This run uses the ASAP7 PDK with modified .lib files. The gates' delay, capacitance and power values were changed, so the results differ from those of the original ASAP7. The other PDK files (.lef, .gds, wire RC) are unchanged.

File: src/rtl/fetch_stage_pkg.sv
// Shared definitions for the instruction fetch stage.
package fetch_stage_pkg;

   // Fetch sequencer states; encoding is fixed so debug tooling can decode it.
   typedef enum logic [1:0] {
      ST_BOOT = 2'd0,
      ST_RUN  = 2'd1,
      ST_HALT = 2'd2
   } fetch_state_e;

   // Next-PC operation requested from the PC register.
   typedef enum logic [1:0] {
      PC_HOLD = 2'd0,
      PC_INC  = 2'd1,
      PC_LOAD = 2'd2
   } pc_op_e;

   localparam int unsigned MEM_DEPTH_DEF   = 36;
   localparam logic [7:0]  HALT_OPCODE_DEF = 8'hFF;

endpackage

File: src/rtl/fetch_stage_pc_register.sv
// Program counter: hold, increment (wrapping at the last valid address) or load.
module fetch_stage_pc_register
   import fetch_stage_pkg::*;
#(
   parameter int unsigned PC_WIDTH  = 8,
   parameter int unsigned MEM_DEPTH = MEM_DEPTH_DEF
) (
   input  logic                clk,
   input  logic                reset,
   input  pc_op_e              op,
   input  logic [PC_WIDTH-1:0] load_val,
   output logic [PC_WIDTH-1:0] pc
);

   localparam logic [PC_WIDTH-1:0] LAST_PC = PC_WIDTH'(MEM_DEPTH - 1);

   logic [PC_WIDTH-1:0] pc_d;
   logic [PC_WIDTH-1:0] pc_q;

   // Next PC selection.
   always_comb begin
      pc_d = pc_q;
      case (op)
         PC_INC:  pc_d = (pc_q == LAST_PC) ? '0 : pc_q + PC_WIDTH'(1);
         PC_LOAD: pc_d = load_val;
         default: pc_d = pc_q;
      endcase
   end

   // PC flop with synchronous reset.
   always_ff @(posedge clk) begin
      if (reset) pc_q <= '0;
      else       pc_q <= pc_d;
   end

   assign pc = pc_q;

endmodule

File: src/rtl/fetch_stage.sv
// Instruction fetch stage: BOOT/RUN/HALT sequencer, PC control and IF/ID register.
// Optional macro FETCH_BOUND_CHECK_EN: out-of-range PC increment or jump target
// raises a sticky Fault and halts instead of wrapping/loading.
module fetch_stage
   import fetch_stage_pkg::*;
#(
   parameter int unsigned                PC_WIDTH    = 8,
   parameter int unsigned                INSTR_WIDTH = 8,
   parameter int unsigned                MEM_DEPTH   = MEM_DEPTH_DEF,
   parameter logic [INSTR_WIDTH-1:0]     HALT_OPCODE = INSTR_WIDTH'(HALT_OPCODE_DEF)
) (
   input  logic                   Clk,
   input  logic                   Reset,
   input  logic                   Stall,
   input  logic                   Flush,
   input  logic                   JumpEn,
   input  logic [PC_WIDTH-1:0]    JumpTarget,
   input  logic [INSTR_WIDTH-1:0] InstrIn,
   output logic [PC_WIDTH-1:0]    PC,
   output logic [INSTR_WIDTH-1:0] IfIdInstr,
   output logic [PC_WIDTH-1:0]    IfIdPC,
   output logic                   IfIdValid,
   output logic                   Halted,
   output logic                   Fault
);

   fetch_state_e           state_d, state_q;
   logic [INSTR_WIDTH-1:0] instr_d, instr_q;
   logic [PC_WIDTH-1:0]    ifid_pc_d, ifid_pc_q;
   logic                   valid_d, valid_q;
   logic                   halted_d, halted_q;
   logic                   fault_d, fault_q;
   pc_op_e                 pc_op;
   logic                   jump_oob_c;
   logic                   inc_oob_c;

`ifdef FETCH_BOUND_CHECK_EN
   localparam logic [PC_WIDTH-1:0] LAST_PC = PC_WIDTH'(MEM_DEPTH - 1);
   assign jump_oob_c = (32'(JumpTarget) >= 32'(MEM_DEPTH));
   assign inc_oob_c  = (PC == LAST_PC);
`else
   assign jump_oob_c = 1'b0;
   assign inc_oob_c  = 1'b0;
`endif

   fetch_stage_pc_register #(
      .PC_WIDTH  (PC_WIDTH),
      .MEM_DEPTH (MEM_DEPTH)
   ) u_pc_register (
      .clk      (Clk),
      .reset    (Reset),
      .op       (pc_op),
      .load_val (JumpTarget),
      .pc       (PC)
   );

   // Sequencer next state, IF/ID next contents and PC operation.
   always_comb begin
      state_d   = state_q;
      instr_d   = instr_q;
      ifid_pc_d = ifid_pc_q;
      valid_d   = valid_q;
      fault_d   = fault_q;
      pc_op     = PC_HOLD;
      case (state_q)
         ST_BOOT: state_d = ST_RUN;
         ST_RUN: begin
            if (JumpEn) begin
               valid_d = 1'b0;
               if (jump_oob_c) begin
                  fault_d = 1'b1;
                  state_d = ST_HALT;
               end else begin
                  instr_d = '0;
                  pc_op   = PC_LOAD;
               end
            end else if (Flush) begin
               valid_d = 1'b0;
               instr_d = '0;
            end else if (!Stall) begin
               if (InstrIn == HALT_OPCODE) begin
                  instr_d   = InstrIn;
                  ifid_pc_d = PC;
                  valid_d   = 1'b1;
                  state_d   = ST_HALT;
               end else if (inc_oob_c) begin
                  valid_d = 1'b0;
                  fault_d = 1'b1;
                  state_d = ST_HALT;
               end else begin
                  instr_d   = InstrIn;
                  ifid_pc_d = PC;
                  valid_d   = 1'b1;
                  pc_op     = PC_INC;
               end
            end
         end
         ST_HALT: begin
            if (!Stall) valid_d = 1'b0;
         end
         default: state_d = ST_BOOT;
      endcase
      halted_d = (state_d == ST_HALT);
   end

   // State and IF/ID registers; reset overrides every other condition.
   always_ff @(posedge Clk) begin
      if (Reset) begin
         state_q   <= ST_BOOT;
         instr_q   <= '0;
         ifid_pc_q <= '0;
         valid_q   <= 1'b0;
         halted_q  <= 1'b0;
         fault_q   <= 1'b0;
      end else begin
         state_q   <= state_d;
         instr_q   <= instr_d;
         ifid_pc_q <= ifid_pc_d;
         valid_q   <= valid_d;
         halted_q  <= halted_d;
         fault_q   <= fault_d;
      end
   end

   assign IfIdInstr = instr_q;
   assign IfIdPC    = ifid_pc_q;
   assign IfIdValid = valid_q;
   assign Halted    = halted_q;
   assign Fault     = fault_q;

endmodule

File: config.mk
export PLATFORM = asap7
export DESIGN_NAME = fetch_stage
export DESIGN_NICKNAME = d
export VERILOG_FILES = /design/src/rtl/fetch_stage_pkg.sv /design/src/rtl/fetch_stage_pc_register.sv /design/src/rtl/fetch_stage.sv
export SDC_FILE = /design/constraint.sdc
export NUM_CORES = 1
export LEC_CHECK = 0
export BC_NLDM_LIB_FILES = /design/modified/asap7sc7p5t_AO_RVT_FF_nldm_211120.lib /design/modified/asap7sc7p5t_INVBUF_RVT_FF_nldm_220122.lib /design/modified/asap7sc7p5t_OA_RVT_FF_nldm_211120.lib /design/modified/asap7sc7p5t_SIMPLE_RVT_FF_nldm_211120.lib /design/modified/asap7sc7p5t_SEQ_RVT_FF_nldm_220123.lib
export BUFFER_PORTS_ARGS = -buffer_cell BUFx4_ASAP7_75t_R
export CAP_MARGIN = 5
export CORE_MARGIN = 1.2
export CORE_UTILIZATION = 40
export CORNER = BC
export DETAILED_ROUTE_END_ITERATION = 16
export MAX_ROUTING_LAYER = M5
export PLACE_DENSITY = 0.65
export SYNTH_ARGS = -nofsm -noshare
export SYNTH_HDL_FRONTEND = slang
export SYNTH_HIERARCHICAL = 1
export SYNTH_MINIMUM_KEEP_SIZE = 0
export SYNTH_SLANG_ARGS = --single-unit
File: constraint.sdc
# times in ps, capacitances in fF
create_clock -name Clk -period 406 [get_ports Clk]
set_input_delay 40.6 -clock Clk [delete_from_list [all_inputs] [get_ports Clk]]
set_output_delay 40.6 -clock Clk [all_outputs]
set_load 1 [all_outputs]
File: asap7_excerpts/config.mk
# Some lines of asap7/config.mk
# The design's config.mk overrides what is set with ?=.
export DONT_USE_CELLS          = *x1p*_ASAP7* *xp*_ASAP7*
export DONT_USE_CELLS          += SDF* ICG*
export PLACE_DENSITY ?= 0.60
export MIN_ROUTING_LAYER       ?= M2
export MIN_CLK_ROUTING_LAYER   ?= M4
export MAX_ROUTING_LAYER       ?= M7
File: asap7_excerpts/tech.lef
# Some lines of asap7/lef/asap7_tech_1x_201209.lef
LAYER M2
  TYPE ROUTING ;
  DIRECTION HORIZONTAL ;
  WIDTH 0.018 ;
  PITCH 0.045 0.036 ;
END M2
LAYER M3
  TYPE ROUTING ;
  DIRECTION VERTICAL ;
  PITCH 0.036 ;
  WIDTH 0.018 ;
END M3
LAYER M4
  TYPE ROUTING ;
  DIRECTION HORIZONTAL ;
  PITCH 0.048 ;
  WIDTH 0.024 ;
END M4
LAYER M5
  TYPE ROUTING ;
  DIRECTION VERTICAL ;
  PITCH 0.048 ;
  WIDTH 0.024 ;
END M5
LAYER M6
  TYPE ROUTING ;
  DIRECTION HORIZONTAL ;
  PITCH 0.064 ;
  WIDTH 0.032 ;
END M6
LAYER M7
  TYPE ROUTING ;
  DIRECTION VERTICAL ;
  PITCH 0.064 ;
  WIDTH 0.032 ;
  TYPE ROUTING ;
  DIRECTION VERTICAL ;
END M7
# Some lines of asap7/lef/asap7sc7p5t_28_R_1x_220121a.lef
SITE asap7sc7p5t
  CLASS CORE ;
  SIZE 0.054 BY 0.270 ;
END asap7sc7p5t
File: asap7_excerpts/setRC.tcl
# Some lines of asap7/setRC.tcl
# kohm/um and fF/um, for estimates until the routed wires are extracted.
set_layer_rc -layer M2 -resistance 4.62311E-02 -capacitance 1.84542E-01
set_layer_rc -layer M3 -resistance 3.63251E-02 -capacitance 1.53955E-01
set_layer_rc -layer M4 -resistance 2.03083E-02 -capacitance 1.89434E-01
set_layer_rc -layer M5 -resistance 1.93005E-02 -capacitance 1.71593E-01
set_layer_rc -layer M6 -resistance 1.18619E-02 -capacitance 1.76146E-01
set_layer_rc -layer M7 -resistance 1.25311E-02 -capacitance 1.47030E-01
set_wire_rc -signal -resistance 3.23151E-02 -capacitance 1.73323E-01
set_wire_rc -clock -resistance 5.13971E-02 -capacitance 1.44549E-01
File: asap7_excerpts/modified/cells.lib
/* Modified .lib (not the original ASAP7 values) */
/* An excerpt, not the whole library; the values are the modified ones that the flow read. Cells:
   for some kinds of gate, the type with the most total area after synthesis (run 1). Some cells of
   the worst setup path after synthesis (run 1) are included. Delay tables are given for some arcs
   of that path, cut to the rows and columns near its slews and loads. The other tables are samples,
   cut to their first index points. Units and nominal conditions, the same in each file, are given
   once. Everything else is left out. */
/* /design/modified/asap7sc7p5t_AO_RVT_FF_nldm_211120.lib (modified) */
library (asap7sc7p5t_AO_RVT_FF_nldm_211120) {
  delay_model : table_lookup;
  capacitive_load_unit (1,ff);
  leakage_power_unit : "1pW";
  time_unit : "1ps";
  voltage_unit : "1V";
  nom_voltage : 0.77;
  lu_table_template (delay_template_7x7_x1) {
    variable_1 : input_net_transition;
    variable_2 : total_output_net_capacitance;
  }
  cell (AO21x1_ASAP7_75t_R) {
    area : 0.08748;
    pin (Y) {
      direction : output;
      function : "(A1 * A2) + (B)";
      max_capacitance : 46.08;
      timing () {
        related_pin : "A2";
        timing_sense : positive_unate;
        timing_type : combinational;
        cell_fall (delay_template_7x7_x1) {
          index_1 ("5, 10, 20");
          index_2 ("0.72, 1.44, 2.88");
          values ( \
            "14.4669, 16.7895, 20.8279", \
            "15.9374, 18.2511, 22.2767", \
            "18.7153, 21.0613, 25.1212" \
          );
        }
      }
    }
    pin (A1) {
      direction : input;
      capacitance : 0.545607;
    }
    pin (A2) {
      direction : input;
      capacitance : 0.558072;
    }
    pin (B) {
      direction : input;
      capacitance : 0.558327;
    }
  }
  cell (AO32x1_ASAP7_75t_R) {
    area : 0.11664;
    leakage_power () {
      value : 66.4604;
    }
    pin (Y) {
      direction : output;
      function : "(A1 * A2 * A3) + (B1 * B2)";
      max_capacitance : 46.08;
    }
    pin (A1) {
      direction : input;
      capacitance : 0.489221;
    }
    pin (A2) {
      direction : input;
      capacitance : 0.413369;
    }
    pin (A3) {
      direction : input;
      capacitance : 0.455354;
    }
    pin (B1) {
      direction : input;
      capacitance : 0.4276;
    }
    pin (B2) {
      direction : input;
      capacitance : 0.389918;
    }
  }
}
/* /design/modified/asap7sc7p5t_INVBUF_RVT_FF_nldm_220122.lib (modified) */
library (asap7sc7p5t_INVBUF_RVT_FF_nldm_211120) {
  lu_table_template (delay_template_7x7_x1) {
    variable_1 : input_net_transition;
    variable_2 : total_output_net_capacitance;
  }
  power_lut_template (power_template_7x7_x1) {
    variable_1 : input_transition_time;
    variable_2 : total_output_net_capacitance;
  }
  cell (BUFx6f_ASAP7_75t_R) {
    area : 0.1458;
    leakage_power () {
      value : 240.056;
    }
    pin (Y) {
      direction : output;
      function : "A";
      max_capacitance : 184.32;
      timing () {
        related_pin : "A";
        timing_sense : positive_unate;
        timing_type : combinational;
        cell_fall (delay_template_7x7_x1) {
          index_1 ("5, 10");
          index_2 ("5.76, 11.52, 23.04");
          values ( \
            "16.8821, 20.3628, 26.5374", \
            "19.0298, 22.5362, 28.6983" \
          );
        }
      }
    }
    pin (A) {
      direction : input;
      capacitance : 1.11985;
    }
  }
  cell (INVx1_ASAP7_75t_R) {
    area : 0.04374;
    leakage_power () {
      value : 55.4475;
    }
    pin (Y) {
      direction : output;
      function : "!A";
      max_capacitance : 46.08;
      timing () {
        related_pin : "A";
        timing_sense : negative_unate;
        timing_type : combinational;
        cell_fall (delay_template_7x7_x1) {
          index_1 ("10, 20");
          index_2 ("5.76, 11.52");
          values ( \
            "22.2885, 38.7571", \
            "26.349, 42.6999" \
          );
        }
      }
      internal_power () {
        related_pin : "A";
        rise_power (power_template_7x7_x1) {
          index_1 ("5, 10, 20");
          index_2 ("0.72, 1.44");
          values ( \
            "0.216998, 0.223488", \
            "0.208932, 0.212838", \
            "0.21175, 0.213276" \
          );
        }
      }
    }
    pin (A) {
      direction : input;
      capacitance : 0.594833;
    }
  }
}
/* /design/modified/asap7sc7p5t_OA_RVT_FF_nldm_211120.lib (modified) */
library (asap7sc7p5t_OA_RVT_FF_nldm_211120) {
  lu_table_template (delay_template_7x7_x1) {
    variable_1 : input_net_transition;
    variable_2 : total_output_net_capacitance;
  }
  power_lut_template (power_template_7x7_x1) {
    variable_1 : input_transition_time;
    variable_2 : total_output_net_capacitance;
  }
  cell (OA211x2_ASAP7_75t_R) {
    area : 0.11664;
    leakage_power () {
      value : 150.522;
    }
    pin (Y) {
      direction : output;
      function : "(A1 * B * C) + (A2 * B * C)";
      max_capacitance : 92.16;
      internal_power () {
        related_pin : "C";
        when : "(!A1 * A2 * B)";
        rise_power (power_template_7x7_x1) {
          index_1 ("5, 10, 20");
          index_2 ("1.44, 2.88");
          values ( \
            "0.24429, 0.250676", \
            "0.242024, 0.248194", \
            "0.239212, 0.244425" \
          );
        }
      }
    }
    pin (A1) {
      direction : input;
      capacitance : 0.519519;
    }
    pin (A2) {
      direction : input;
      capacitance : 0.547602;
    }
    pin (B) {
      direction : input;
      capacitance : 0.419536;
    }
    pin (C) {
      direction : input;
      capacitance : 0.429371;
    }
  }
  cell (OA21x2_ASAP7_75t_R) {
    area : 0.10206;
    pin (Y) {
      direction : output;
      function : "(A1 * B) + (A2 * B)";
      max_capacitance : 92.16;
      timing () {
        related_pin : "A2";
        timing_sense : positive_unate;
        timing_type : combinational;
        cell_fall (delay_template_7x7_x1) {
          index_1 ("5, 10");
          index_2 ("1.44, 2.88");
          values ( \
            "27.0253, 31.0013", \
            "29.2606, 33.155" \
          );
        }
      }
    }
    pin (A1) {
      direction : input;
      capacitance : 0.593623;
    }
    pin (A2) {
      direction : input;
      capacitance : 0.62255;
    }
    pin (B) {
      direction : input;
      capacitance : 0.610868;
    }
  }
}
/* /design/modified/asap7sc7p5t_SIMPLE_RVT_FF_nldm_211120.lib (modified) */
library (asap7sc7p5t_SIMPLE_RVT_FF_nldm_250407) {
  lu_table_template (delay_template_7x7) {
    variable_1 : input_net_transition;
    variable_2 : total_output_net_capacitance;
  }
  cell (AND2x2_ASAP7_75t_R) {
    area : 0.08748;
    pin (Y) {
      direction : output;
      function : "(A * B)";
      max_capacitance : 92.16;
      timing () {
        related_pin : "A";
        timing_sense : positive_unate;
        timing_type : combinational;
        cell_rise (delay_template_7x7) {
          index_1 ("5, 10, 20");
          index_2 ("1.44, 2.88");
          values ( \
            "29.6128, 34.6834", \
            "31.5894, 36.6551", \
            "35.1169, 40.2095" \
          );
        }
      }
    }
    pin (A) {
      direction : input;
      capacitance : 0.446766;
    }
    pin (B) {
      direction : input;
      capacitance : 0.455839;
    }
  }
  cell (AND3x1_ASAP7_75t_R) {
    area : 0.08748;
    cell_leakage_power : 90.2752;
    leakage_power () {
      value : 90.2752;
    }
    pin (Y) {
      direction : output;
      function : "(A * B * C)";
      max_capacitance : 46.08;
    }
    pin (A) {
      direction : input;
      capacitance : 0.516124;
    }
    pin (B) {
      direction : input;
      capacitance : 0.483833;
    }
    pin (C) {
      direction : input;
      capacitance : 0.509879;
    }
  }
  cell (NAND2x1_ASAP7_75t_R) {
    area : 0.08748;
    cell_leakage_power : 68.6414;
    leakage_power () {
      value : 68.6414;
    }
    pin (Y) {
      direction : output;
      function : "(!A) + (!B)";
      max_capacitance : 46.08;
      timing () {
        related_pin : "A";
        timing_sense : negative_unate;
        timing_type : combinational;
        cell_rise (delay_template_7x7) {
          index_1 ("5, 10");
          index_2 ("0.72, 1.44, 2.88");
          values ( \
            "11.3222, 14.2455, 19.928", \
            "13.7152, 16.656, 22.3771" \
          );
        }
      }
    }
    pin (A) {
      direction : input;
      capacitance : 0.981872;
    }
    pin (B) {
      direction : input;
      capacitance : 0.9833;
    }
  }
  cell (NOR2x1_ASAP7_75t_R) {
    area : 0.08748;
    cell_leakage_power : 50.0015;
    leakage_power () {
      value : 50.0015;
    }
    pin (Y) {
      direction : output;
      function : "(!A * !B)";
      max_capacitance : 46.08;
    }
    pin (A) {
      direction : input;
      capacitance : 1.14391;
    }
    pin (B) {
      direction : input;
      capacitance : 1.1594;
    }
  }
  cell (NOR3x2_ASAP7_75t_R) {
    area : 0.2916;
    pin (Y) {
      direction : output;
      function : "(!A * !B * !C)";
      max_capacitance : 92.16;
      timing () {
        related_pin : "C";
        timing_sense : negative_unate;
        timing_type : combinational;
        cell_rise (delay_template_7x7) {
          index_1 ("10, 20");
          index_2 ("1.44, 2.88");
          values ( \
            "16.354, 19.5942", \
            "18.8123, 22.3688" \
          );
        }
      }
    }
    pin (A) {
      direction : input;
      capacitance : 3.04549;
    }
    pin (B) {
      direction : input;
      capacitance : 2.97721;
    }
    pin (C) {
      direction : input;
      capacitance : 2.76347;
    }
  }
  cell (OR4x1_ASAP7_75t_R) {
    area : 0.10206;
    cell_leakage_power : 87.4113;
    leakage_power () {
      value : 87.4113;
    }
    pin (Y) {
      direction : output;
      function : "(A) + (B) + (C) + (D)";
      max_capacitance : 46.08;
      timing () {
        related_pin : "A";
        timing_sense : positive_unate;
        timing_type : combinational;
        cell_rise (delay_template_7x7) {
          index_1 ("5, 10, 20");
          index_2 ("0.72, 1.44");
          values ( \
            "10.8746, 13.1199", \
            "12.4284, 14.6764", \
            "14.5703, 16.8631" \
          );
        }
      }
    }
    pin (A) {
      direction : input;
      capacitance : 0.729192;
    }
    pin (B) {
      direction : input;
      capacitance : 0.681146;
    }
    pin (C) {
      direction : input;
      capacitance : 0.679691;
    }
    pin (D) {
      direction : input;
      capacitance : 0.699792;
    }
  }
  cell (TIELOx1_ASAP7_75t_R) {
    area : 0.04374;
    cell_leakage_power : 1.26447;
    leakage_power () {
      value : 1.26447;
    }
    pin (L) {
      direction : output;
      function : "0";
    }
  }
  cell (XNOR2x1_ASAP7_75t_R) {
    area : 0.17496;
    cell_leakage_power : 207.927;
    leakage_power () {
      value : 207.927;
    }
    pin (Y) {
      direction : output;
      function : "(A * B) + (!A * !B)";
      max_capacitance : 46.08;
      timing () {
        related_pin : "A";
        timing_sense : non_unate;
        timing_type : combinational;
        cell_rise (delay_template_7x7) {
          index_1 ("5, 10");
          index_2 ("0.72, 1.44");
          values ( \
            "9.34088, 11.8368", \
            "11.3168, 13.7656" \
          );
        }
      }
    }
    pin (A) {
      direction : input;
      capacitance : 1.76528;
    }
    pin (B) {
      direction : input;
      capacitance : 1.7842;
    }
  }
}
/* /design/modified/asap7sc7p5t_SEQ_RVT_FF_nldm_220123.lib (modified) */
library (asap7sc7p5t_SEQ_RVT_FF_nldm_220123) {
  lu_table_template (delay_template_7x7) {
    variable_1 : input_net_transition;
    variable_2 : total_output_net_capacitance;
  }
  power_lut_template (passive_power_template_7x1) {
    variable_1 : input_transition_time;
  }
  cell (DFFHQNx1_ASAP7_75t_R) {
    area : 0.2916;
    leakage_power () {
      value : 170.289;
    }
    pin (QN) {
      direction : output;
      function : "IQN";
      max_capacitance : 46.08;
      timing () {
        related_pin : "CLK";
        timing_sense : non_unate;
        timing_type : rising_edge;
        cell_rise (delay_template_7x7) {
          index_1 ("5, 10, 20");
          index_2 ("0.72, 1.44, 2.88");
          values ( \
            "38.8181, 42.6491, 48.9128", \
            "40.627, 44.4122, 50.683", \
            "43.5755, 47.4087, 53.6713" \
          );
        }
      }
    }
    pin (CLK) {
      direction : input;
      capacitance : 0.433268;
      internal_power () {
        when : "(!D * !QN)";
        fall_power (passive_power_template_7x1) {
          index_1 ("5, 10, 20");
          values ( \
            "0.817531, 0.810932, 0.805058" \
          );
        }
      }
    }
    pin (D) {
      direction : input;
      capacitance : 0.51572;
    }
    ff (IQN,IQNN) {
      clocked_on : "CLK";
      next_state : "!D";
    }
  }
}
# results with the modified .lib
**After elaboration in Yosys (flattened, before gate mapping)**

Index checks and enable logic that the tools add are counted.

- $add $sub $neg: 1
- Eq/ne operators: 10
- Mux-type cells: 20
- Bitwise logic cells: 3
- Reductions and logical operators: 6

Operators with widths:

| operator | number |
|---|---|
| $mux 8 | 4 |
| $pmux 8 s2 | 1 |
| $mux 2 | 6 |
| $add 8x1->8 const B | 1 |
| $eq 8x6->1 const B | 1 |
| $eq 8x8->1 const B | 1 |
| $mux 1 | 7 |
| $eq 2x2->1 const B | 3 |
| $pmux 2 s3 | 1 |
| $eq 2x1->1 const B | 2 |
| $ne 4x4->1 const B | 1 |
| $reduce_and 4->1 | 1 |
| $reduce_bool 2->1 | 2 |
| $ne 3x1->1 const B | 1 |
| $not 1->1 | 3 |
| $reduce_and 3->1 | 1 |
| $logic_not 2->1 | 1 |
| $ne 2x2->1 const B | 1 |
| $pmux 1 s2 | 1 |
| $reduce_and 2->1 | 1 |

- Register bits: 28
- Bits of input ports: 21
- Output and inout bits: 27
- Word-level logic and storage cells: 46

**Logic depth before layout (Yosys ltp)**

Gate-level depths: netlist (run 1).

- Word-level depth: 8
- Mapped depth: 10
- Gate-level depth less buffers: 7

**By module**

The synthesis (run 1) kept the hierarchy.

By module, submodules not included:

| module | instances | cells an instance | area each (um^2) | seq. area each (um^2) |
|---|---|---|---|---|
| fetch_stage | 1 | 90 | 11.999 | 5.540 |
| fetch_stage_pc_register | 1 | 77 | 8.996 | 2.333 |

**Worst setup path after synthesis (run 1)**

OpenSTA, ideal clock, no wires.

- Kind: input port to flip-flop
- From: in Stall
- To: reg u_pc_register.pc_q[0] (netlist: u_pc_register/pc[0])
- Setup time: 11.9 ps
- Data arrival time: 308.4 ps
- Required time: 394.1 ps
- Path slack: 85.7 ps
- Stages on the path: 10
- Path buffers: 3
- Path through: BUFx6f > NOR3x2 > AND3x1 > BUFx3 > AND2x2 > BUFx3 > INVx1 > AND2x2 > AO21x1 > OA21x2

- Longest elaborated chain between the ends: 6
- Elaborated cells on any way between the ends: 8
- Those cells by class: eq/ne: 2; mux: 5; reduce/logical: 1

Ends and longest elaborated chain:

| element | RTL line | RTL |
|---|---|---|
| from (decl) | fetch_stage.sv:14 | `input logic Stall,` |
| $mux 1 * | fetch_stage.sv:80 | `end else if (!Stall) begin` |
| $mux 1 * | fetch_stage.sv:77 | `end else if (Flush) begin` |
| $mux 2 * | fetch_stage.sv:68 | `if (JumpEn) begin` |
| $mux 2 * | fetch_stage.sv:65 | `case (state_q)` |
| net pc_op[0] | fetch_stage.sv:33 | `pc_op_e pc_op;` |
| $eq 2x2->1 or $eq 2x1->1 (tied branches) | fetch_stage_pc_register.sv:23 | `case (op)` |
| $pmux 8 s2 or $reduce_bool 2->1 (tied branches) | - |  |
| to (signal assigned) | fetch_stage_pc_register.sv:33 | `else pc_q <= pc_d;` |
| to (decl) | fetch_stage_pc_register.sv:18 | `logic [PC_WIDTH-1:0] pc_q;` |

The timed path passes the listed nets; every way through them passes the cells marked *.
A chain may end at the register's enable or synchronous reset.

**Final worst setup path (run 1)**

- From: reg state_q[0]
- To: reg u_pc_register.pc_q[0] (netlist: u_pc_register/pc[0])

- Longest elaborated chain between the ends: 4
- Elaborated cells on any way between the ends: 6
- Those cells by class: eq/ne: 3; mux: 2; reduce/logical: 1

Ends and longest elaborated chain:

| element | RTL line | RTL |
|---|---|---|
| from (decl) | fetch_stage.sv:27 | `fetch_state_e state_d, state_q;` |
| from (signal assigned) | fetch_stage.sv:116 | `state_q <= state_d;` |
| $eq 2x1->1 * | fetch_stage.sv:65 |  |
| $mux 2 * | fetch_stage.sv:65 |  |
| net pc_op[0] | fetch_stage.sv:33 |  |
| $eq 2x2->1 or $eq 2x1->1 (tied branches) | fetch_stage_pc_register.sv:23 |  |
| $pmux 8 s2 or $reduce_bool 2->1 (tied branches) | - |  |

Marks and branches as above.

**The excerpt's cells in the synthesized netlist (run 1)**

Instances and area:

| cell type | number | area (um^2) |
|---|---|---|
| DFFHQNx1 | 27 | 7.873 |
| INVx1 | 29 | 1.268 |
| OA211x2 | 10 | 1.166 |
| AO32x1 | 9 | 1.050 |
| OR4x1 | 9 | 0.919 |
| OA21x2 | 8 | 0.816 |
| AO21x1 | 9 | 0.787 |
| NOR2x1 | 7 | 0.612 |
| AND3x1 | 6 | 0.525 |
| AND2x2 | 5 | 0.437 |
| BUFx6f | 3 | 0.437 |
| NAND2x1 | 4 | 0.350 |
| XNOR2x1 | 2 | 0.350 |
| NOR3x2 | 1 | 0.292 |
| TIELOx1 | 1 | 0.044 |
| other types (20) | 37 | 4.068 |
| all cells | 167 | 20.995 |

**Worst setup path after synthesis (run 1), arc by arc**

OpenSTA, ideal clock, no wires.

- Kind: input port to flip-flop
- Arrival at the input port: 40.6 ps

Arcs:

| cell type | arc | transitions | input transition (ps) | fanout | output load (fF) | arc delay (ps) | arrival at the output (ps) |
|---|---|---|---|---|---|---|---|
| BUFx6f | A->Y | fall->fall | 0.0 | 5 | 6.03 | 14.9 | 55.5 |
| NOR3x2 | C->Y | fall->rise | 10.8 | 3 | 1.99 | 17.8 | 73.3 |
| AND3x1 | C->Y | rise->rise | 20.2 | 1 | 0.58 | 37.4 | 110.7 |
| BUFx3 | A->Y | rise->rise | 17.8 | 9 | 4.82 | 23.9 | 134.6 |
| AND2x2 | A->Y | rise->rise | 16.6 | 1 | 0.58 | 30.9 | 165.5 |
| BUFx3 | A->Y | rise->rise | 12.6 | 8 | 4.80 | 22.1 | 187.6 |
| INVx1 | A->Y | rise->fall | 16.4 | 9 | 6.14 | 26.0 | 213.6 |
| AND2x2 | A->Y | fall->fall | 40.1 | 3 | 1.67 | 51.5 | 265.0 |
| AO21x1 | A2->Y | fall->fall | 18.0 | 1 | 0.62 | 17.8 | 282.9 |
| OA21x2 | A2->Y | fall->fall | 7.4 | 1 | 0.51 | 25.6 | 308.4 |

- Data arrival time: 308.4 ps
- Required time: 394.1 ps
- Path slack: 85.7 ps

# results with the modified .lib
==> results.json, run 1 <==
{
  "status": "finished clean",
  "first_global_vias": 1608,
  "yosys-top-cells-area": "DFFHQNx1 38%, INVx1 6.0%, OA211x2 5.6%",
  "drtAntennaViolNets": 0,
  "hpwl_um": 361.4,
  "tightest_slew_ps": 93.18,
  "synthFlopType": "DFFHQNx1",
  "clk_latency_ps": 48,
  "core_um2": 50.42,
  "max_slew_margin_pct": 70.88,
  "setup_violations": 0,
  "drtIter0Drc": 70,
  "synth-seq-cells": 27,
  "cts.repair.resized": 0,
  "finClkSkew_ps": 4.435,
  "grt_remaining_overflow": 0,
  "cts_setup_buffers": 0,
  "power.leakage_nw": 19.66,
  "die-area_um2": 93.01,
  "vias": 1645,
  "h-tree-depth": 1,
  "fin_util_pct": 53.21,
  "drc": 0,
  "holdPathStages": 2,
  "fin_crit_sh_pct": 76.26,
  "end_kind": "flip-flop",
  "hp-class": "in -> reg",
  "fin_ws_ps": 96.39,
  "die_w_um": 9.644,
  "synth_area_um2": 21.00,
  "start_util_pct": 41.64,
  "cts_root_buf": "BUFx2",
  "fin_crit_ps": 309.6,
  "post_drt_wl_per_cell_um": 1.731,
  "peakVddDrop_v": 0.001929,
  "io_pins": 48,
  "clkSinkCount": 27,
  "viasPerCell": 6.327,
  "clock_path_buffers": 2,
  "synth_area_per_cell_um2": 0.1257,
  "gr-usage-all-layers_pct": 8.113,
  "yosys.area.top_type_share_pct": 37.50,
  "start_kind": "flip-flop",
  "yosysWarnings": 33,
  "cp.required_ps": 456,
  "hold_start": "Reset",
  "tns_ps": 0,
  "maxSlewViolCount": 0,
  "final_common_cell": "BUFx4",
  "dp_slack_ps": 71.31,
  "synth_area_leader_cell": "DFFHQNx1",
  "final_cell_mix": "46 x BUFx4, 29 x INVx1, 27 x DFFHQNx1",
  "grt_pass1_wl_um": 735,
  "cp_max_fo": 9,
  "portBuffers": 46,
  "rsz0062_at_grt": "no",
  "maxCapViolations": 0,
  "startpoint": "state_q[0]",
  "wl_m4_um": 33,
  "yosysSeqAreaShare_pct": 37.50,
  "r2r_cells": 7,
  "async_reset_ff_share_pct": 0,
  "hold_buffers": 0,
  "firstDrtPassIters": 4,
  "cts_tree": "done",
  "yosysUniqueCellTypes": 35,
  "cts_buffers": 3,
  "path_class": "reg -> reg",
  "final_nets": 230,
  "p_per_area_nw_per_um2": 8156,
  "hold_violations": 0,
  "area_delta_synth_final_pct": 27.78,
  "syn_nets": 188,
  "worstPathArrival_ps": 360,
  "drive_gt1_share_pct": 44.23,
  "antenna_cells_inserted": 0,
  "num_rows": 26,
  "place.gp.congestion": 0.6040,
  "grt_max_degree": 21,
  "wl_m2_um": 183,
  "die_h_um": 9.644,
  "clkTransAtPathRegs_ps": 41,
  "maxClockFrequency_mhz": 3230,
  "wirelength_um": 450,
  "synth_cells": 167,
  "timing.rr.start": "state_q[0]",
  "wl_m3_um": 204
}
final cells by class:
cell class / instances / area [um^2]
Timing Repair Buffer: 49 / 4.957
Tap cell: 52 / 1.516
Inverter: 31 / 1.385
Tie cell: 1 / 0.04374
Fill cell: 280 / 23.59
Clock buffer: 4 / 0.5395
Sequential cell: 27 / 7.873
Multi-Input combinational cell: 96 / 10.51
stage by stage:
stage	hold WS, ps	cells	cell area (um^2)	total power, mW
finish	10.64	260	26.83	0.2188
global route	8.489	260	26.83	0.2243
CTS	10.59	260	26.83	0.2195
detailed placement	52.04	256	26.29	0.1639
global placement	51.29	256	26.29	0.1635
floorplan	38.83	167	21.00	0.1505
worst paths after layout:
path	end	slack (ps)
min reg2reg	IfIdInstr[5]	54
max	u_pc_register/pc[0]	96
min	u_pc_register/pc[3]	11
max reg2reg	u_pc_register/pc[0]	96
cell families (layout without fill, tap and decap cells):
group | count (synthesis) | after routing | synth area share, %
flops | 27 | 27 | 37.50
buf+inv | 43 | 84 | 12.22
other cells | 1 | 1 | 0.2083
xor+xnor | 5 | 5 | 3.958
compound gates | 42 | 42 | 22.29
simple gates | 49 | 49 | 23.82
worst max-delay path, stage by stage, from the launching register on:
cell and delay [ps]:
DFFHQNx1 50, INVx1 21, AND3x1 47, AND2x2 50
INVx1 39, AND2x2 58, AO21x1 19, OA21x2 26
layer usage:
layer / GRT usage [%] / vias to the layer above / share of wire, %
M4: 1.667 / 27 / 7.3
M6: - / 0 / 0
M3: 11.48 / 112 / 45
M2: 14.43 / 848 / 41
M7: - / - / 0
M1: - / 658 / -
M5: 2.860 / 0 / 6.4
registers in the layout, summed over array words and instances (netlist names):
signal and cells:
IfIdInstr 8, IfIdPC 8, u_pc_register/pc 8, state_q 2, IfIdValid 1
report_power, final:
group          total, mW  internal (mW)  switching [mW]
clock network     0.0591         0.0299          0.0292
logic             0.0394         0.0234          0.0160
registers          0.120          0.117         0.00334
total              0.219          0.170          0.0485
synthesized netlist by cell type (3+ instances only):
master,number
INVx1,29
DFFHQNx1,27
OA211x2,10
AO21x1,9
AO32x1,9
OR4x1,9
OA21x2,8
NOR2x1,7
AND3x1,6
AND2x2,5
BUFx2,5
NAND2x1,4
AND4x1,3
BUFx3,3
BUFx6f,3
OAI21x1,3
OR2x2,3
OR4x2,3
Note: power is estimated with default switching activity, not from simulation.
==> inputs of run 2 (changes only) <==
PLACE_DENSITY = 0.68   (was 0.65)
clock period = 270 ps   (was 406 ps; I/O delays follow)
# results with the modified .lib
==> run 2 against run 1 <==
  * Critical endpoint is now u_pc_register/pc[6]
  * Flip-flop and latch count is the same
  * Sequential share of layout area shrank 1.4 points
  * Register-to-register slack lost 88 ps
  * Setup slack lost 88 ps
  * Clock skew shrank 0.33 ps
  * Routed wire length grew 8.9%
==> results.json, run 2 (synthesis gave the netlist of run 1 again) <==
{
  "clkSinkCount": 27,
  "vias": 1721,
  "finClkSkew_ps": 4.103,
  "drive_gt1_share_pct": 49.11,
  "max_slew_margin_pct": 72.63,
  "status": "finished clean",
  "fin_crit_sh_pct": 96.99,
  "cts_root_buf": "BUFx2",
  "place_area_um2": 27.15,
  "hp-class": "in -> reg",
  "firstDrtPassIters": 3,
  "fin_crit_ps": 261.9,
  "nFillCells": 275,
  "rsz0062_at_grt": "no",
  "start_kind": "flip-flop",
  "setup_violations": 0,
  "peakVddDrop_v": 0.002441,
  "drtIter0Drc": 5,
  "clock_path_buffers": 2,
  "netSwitchingPower_mw": 0.07581,
  "end_kind": "flip-flop",
  "cts_tree": "done",
  "place.gp.congestion": 0.5976,
  "internal-power_mw": 0.2354,
  "grtUsagem2_pct": 13.54,
  "post_drt_wl_per_cell_um": 1.775,
  "core_um2": 50.42,
  "maxCapViolations": 0,
  "cp.required_ps": 306,
  "final_common_cell": "BUFx4",
  "portBuffers": 46,
  "start_util_pct": 41.64,
  "io_pins": 48,
  "p_comb_share_pct": 21.3,
  "wl_m3_um": 238,
  "hpwl_um": 389.2,
  "maxClockFrequency_mhz": 3819,
  "swShare_pct": 24.36,
  "path_class": "reg -> reg",
  "maxSlewViolCount": 0,
  "area_delta_synth_final_pct": 33.96,
  "dp_slack_ps": -0.5685,
  "final_nets": 246,
  "grtUsagem3_pct": 13.18,
  "die_h_um": 9.644,
  "p_total_mw": 0.3112,
  "grt_pass1_wl_um": 776,
  "final_area_um2": 28.12,
  "holdWs_ps": 12.17,
  "tightest_slew_ps": 87.58,
  "power.leakage_nw": 21.01,
  "pwr-share-seq_pct": 58.0,
  "wl_m2_um": 179,
  "cts_setup_buffers": 0,
  "wl_m4_um": 35,
  "die_w_um": 9.644,
  "power.share.clock_pct": 20.7,
  "viasPerCell": 6.236,
  "worstPathArrival_ps": 298,
  "clkTransAtPathRegs_ps": 42,
  "grt_max_degree": 20,
  "drc": 0,
  "cts_buffers": 3,
  "cp_max_fo": 15,
  "clk_latency_ps": 48,
  "h-tree-depth": 1,
  "tns_ps": 0,
  "hold_violations": 0,
  "m4_usage_pct": 1.937,
  "antenna_cells_inserted": 0,
  "gr-usage-all-layers_pct": 8.570,
  "p_per_area_nw_per_um2": 11070,
  "die-area_um2": 93.01,
  "grt_remaining_overflow": 0,
  "fin_ws_ps": 8.129,
  "num_rows": 26,
  "top_usage_layer": "M2",
  "wirelength_um": 490,
  "final_cell_mix": "46 x BUFx4, 27 x DFFHQNx1, 27 x INVx1",
  "first_global_vias": 1718,
  "drtAntennaViolNets": 0
}
run 2: worst max-delay path, cell delays in order, from the launching register on:
cell and delay, ps:
DFFHQNx1 53, INVx2 16, AND3x1 48, BUFx6f 28
AND2x2 38, AO21x1 14, OA21x2 24, OA21x2 25
run 2: repair_timing:
action / in CTS / in global routing
hold endpoints to repair: 9 / 0
hold buffers: 9 / 0
gates resized for setup: 0 / 0
run 2: final cells by class:
cell class                 count  area, um^2  share of cell area (%)
tap                           52       1.516                   5.391
inverter                      31       1.458                   5.184
timing repair buffer          65       6.284                   22.34
clock inverter                 1      0.1021                  0.3629
multi-input combinational     96       10.63                   37.79
sequential                    27       7.873                   27.99
clock buffer                   3      0.2187                  0.7776
tie                            1     0.04374                  0.1555
run 2: final timing paths:
kind / from / end / slack [ps] / cells past startpoint
worst min-delay path: InstrIn[5] / IfIdInstr[5] / 12 / 3
worst max-delay path: state_q[0] / u_pc_register/pc[6] / 8 / 7
worst max register to register: state_q[0] / u_pc_register/pc[6] / 8 / 7
worst min register to register: IfIdInstr[5] / IfIdInstr[5] / 54 / 2
run 2: metal layers:
metal,up-vias,part of all wire (%)
M1,689,-
M2,903,37
M3,97,49
M4,32,7.1
M5,0,7.1
M6,0,0
M7,-,0
run 2: power groups by stage:
stage	logic [mW]	registers [mW]	clock network (mW)
floorplan	0.0426	0.185	0
global placement	0.0627	0.186	0
detailed placement	0.0638	0.187	0
CTS	0.0666	0.180	0.0652
global route	0.0692	0.181	0.0688
finish	0.0663	0.180	0.0644
run 2: through the flow:
step | util (%) | std cells
2_1_floorplan | - | 167
3_3_place_gp | 53.85 | 263
3_5_place_dp | 53.85 | 263
4_1_cts | 55.78 | 276
5_1_grt | 55.78 | 276
6_report | 55.78 | 276
==> inputs of run 3 (changes only) <==
CORE_UTILIZATION = 47   (was 40)
PLACE_DENSITY = 0.77   (was 0.68)
# results with the modified .lib
==> run 3 against run 2 <==
  * Die area decreased by 11%
  * Design area is 1.2% higher
  * Sequential power hardly changed
  * Final cell count is 0.72% lower
  * Fmax increased by 0.15%
  * Count of clock-buffer cells in the layout rose by 1
  * Combinational power rose by 1%
  * Via count rose by 0.41%
  * Critical path type unchanged
  * Largest power group unchanged
==> results.json, run 3 (synthesis gave the netlist of run 1 again) <==
{
  "nFillCells": 241,
  "power.leakage_nw": 21.46,
  "grt_max_degree": 20,
  "hold_start": "JumpTarget[5]",
  "vias": 1728,
  "seq_area_um2": 7.873,
  "finClkSkew_ps": 4.017,
  "holdWs_ps": 11.98,
  "final_cell_mix": "46 x BUFx4, 27 x DFFHQNx1, 27 x INVx1",
  "cts_tree": "done",
  "max_slew_margin_pct": 73.03,
  "firstDrtPassIters": 2,
  "post_drt_wl_per_cell_um": 1.719,
  "fin_crit_ps": 261.5,
  "grt_pass1_wl_um": 780,
  "cp_slowest_cell": "DFFHQNx1",
  "setup_violations": 0,
  "worst-path-buf-inv": 1,
  "fin_ws_ps": 8.531,
  "clkSinkCount": 27,
  "tightest_slew_ps": 86.30,
  "path_class": "reg -> reg",
  "p_per_area_nw_per_um2": 11770,
  "area_delta_synth_final_pct": 35.56,
  "worstPathArrival_ps": 297,
  "cp.required_ps": 305,
  "fin_util_pct": 66.67,
  "h-tree-depth": 1,
  "die_h_um": 9.083,
  "clkTransAtPathRegs_ps": 40,
  "start_kind": "flip-flop",
  "antenna_cells_inserted": 0,
  "multi_input_area_um2": 10.75,
  "startpoint": "state_q[1]",
  "hpwl_um": 376.7,
  "cp_cell_sequence": "AND3x4, BUFx3, OR4x2, XNOR2x2, OA21x2, NOR2x1",
  "crit_family": "simple AND/OR/NAND/NOR gates",
  "gr-usage-all-layers_pct": 9.618,
  "core_um2": 42.69,
  "drtIter0Drc": 50,
  "final_common_cell": "BUFx4",
  "slowest_delay_ps": 62,
  "drive_gt1_share_pct": 50.00,
  "rsz0062_at_grt": "no",
  "fin_crit_sh_pct": 96.84,
  "hold_violations": 0,
  "timing.rr.start": "state_q[1]",
  "cts_buffers": 3,
  "drc": 0,
  "wirelength_um": 471,
  "reg2reg_slack_ps": 9,
  "start_util_pct": 49.18,
  "cp_max_fo": 12,
  "portBuffers": 46,
  "die_w_um": 9.083,
  "cts_setup_buffers": 0,
  "wl_m2_um": 181,
  "p_total_mw": 0.3350,
  "maxSlewViolCount": 0,
  "wl_m3_um": 231,
  "clock_path_buffers": 2,
  "peakVddDrop_v": 0.002655,
  "num_rows": 24,
  "first_global_vias": 1743,
  "die-area_um2": 82.50,
  "io_pins": 48,
  "cts_root_buf": "BUFx2",
  "end_kind": "flip-flop",
  "maxCapViolations": 0,
  "viasPerCell": 6.307,
  "wl_m4_um": 37,
  "final_area_um2": 28.46,
  "place.gp.congestion": 0.5449,
  "final_nets": 248,
  "drtAntennaViolNets": 0,
  "place_area_um2": 27.15,
  "hp-class": "in -> reg",
  "grt_remaining_overflow": 0,
  "maxClockFrequency_mhz": 3825,
  "status": "finished clean",
  "dp_slack_ps": -0.06778,
  "clk_latency_ps": 46
}
-- run 3: cell types whose count changed in the layout (fill, tap and decap cells not counted), sizes merged --
cell / change
BUF: +3
INV: -1
-- run 3: repair_timing --
action,CTS,global route
resized for setup,0,1
endpoints found under the hold margin,8,1
hold buffers,8,1
endpoints found under the setup margin,0,2
-- run 3: worst paths after layout --
path	to	cells past startpoint
setup reg to reg	u_pc_register/pc[3]	6
hold reg to reg	IfIdInstr[0]	2
setup / recovery	u_pc_register/pc[3]	6
hold / removal	u_pc_register/pc[5]	3
-- run 3: worst register-to-register path, stage by stage (launching register included) --
cell	delay [ps]
DFFHQNx1	62
AND3x4	58
BUFx3	29
OR4x2	38
XNOR2x2	24
OA21x2	28
NOR2x1	12
-- run 3: metrics by stage --
stage	TNS [ps]	std cells
2_1_floorplan	-4.526	167
4_1_cts	0	273
6_report	0	274
3_5_place_dp	-0.06778	261
5_1_grt	0	274
3_3_place_gp	0	261
-- run 3: layer usage --
layer	global-route usage [%]	part of all wire, %
M2	15.71	38
M3	15.37	49
M4	2.261	7.9
M5	2.358	4.5
M6	-	0
M7	-	0
-- run 3: area by class of cell --
class	instances	share of cell area, %
Clock buffer	4	1.895
Inverter	31	5.123
Multi-Input combinational cell	96	37.76
Sequential cell	27	27.66
Tap cell	48	4.918
Tie cell	1	0.1537
Timing Repair Buffer	67	22.49
-- run 3: power breakdown --
part | total, mW | switching (mW) | internal (mW)
clock | 0.0876 | 0.0426 | 0.0449
combinational | 0.0670 | 0.0261 | 0.0409
sequential | 0.180 | 0.00454 | 0.176
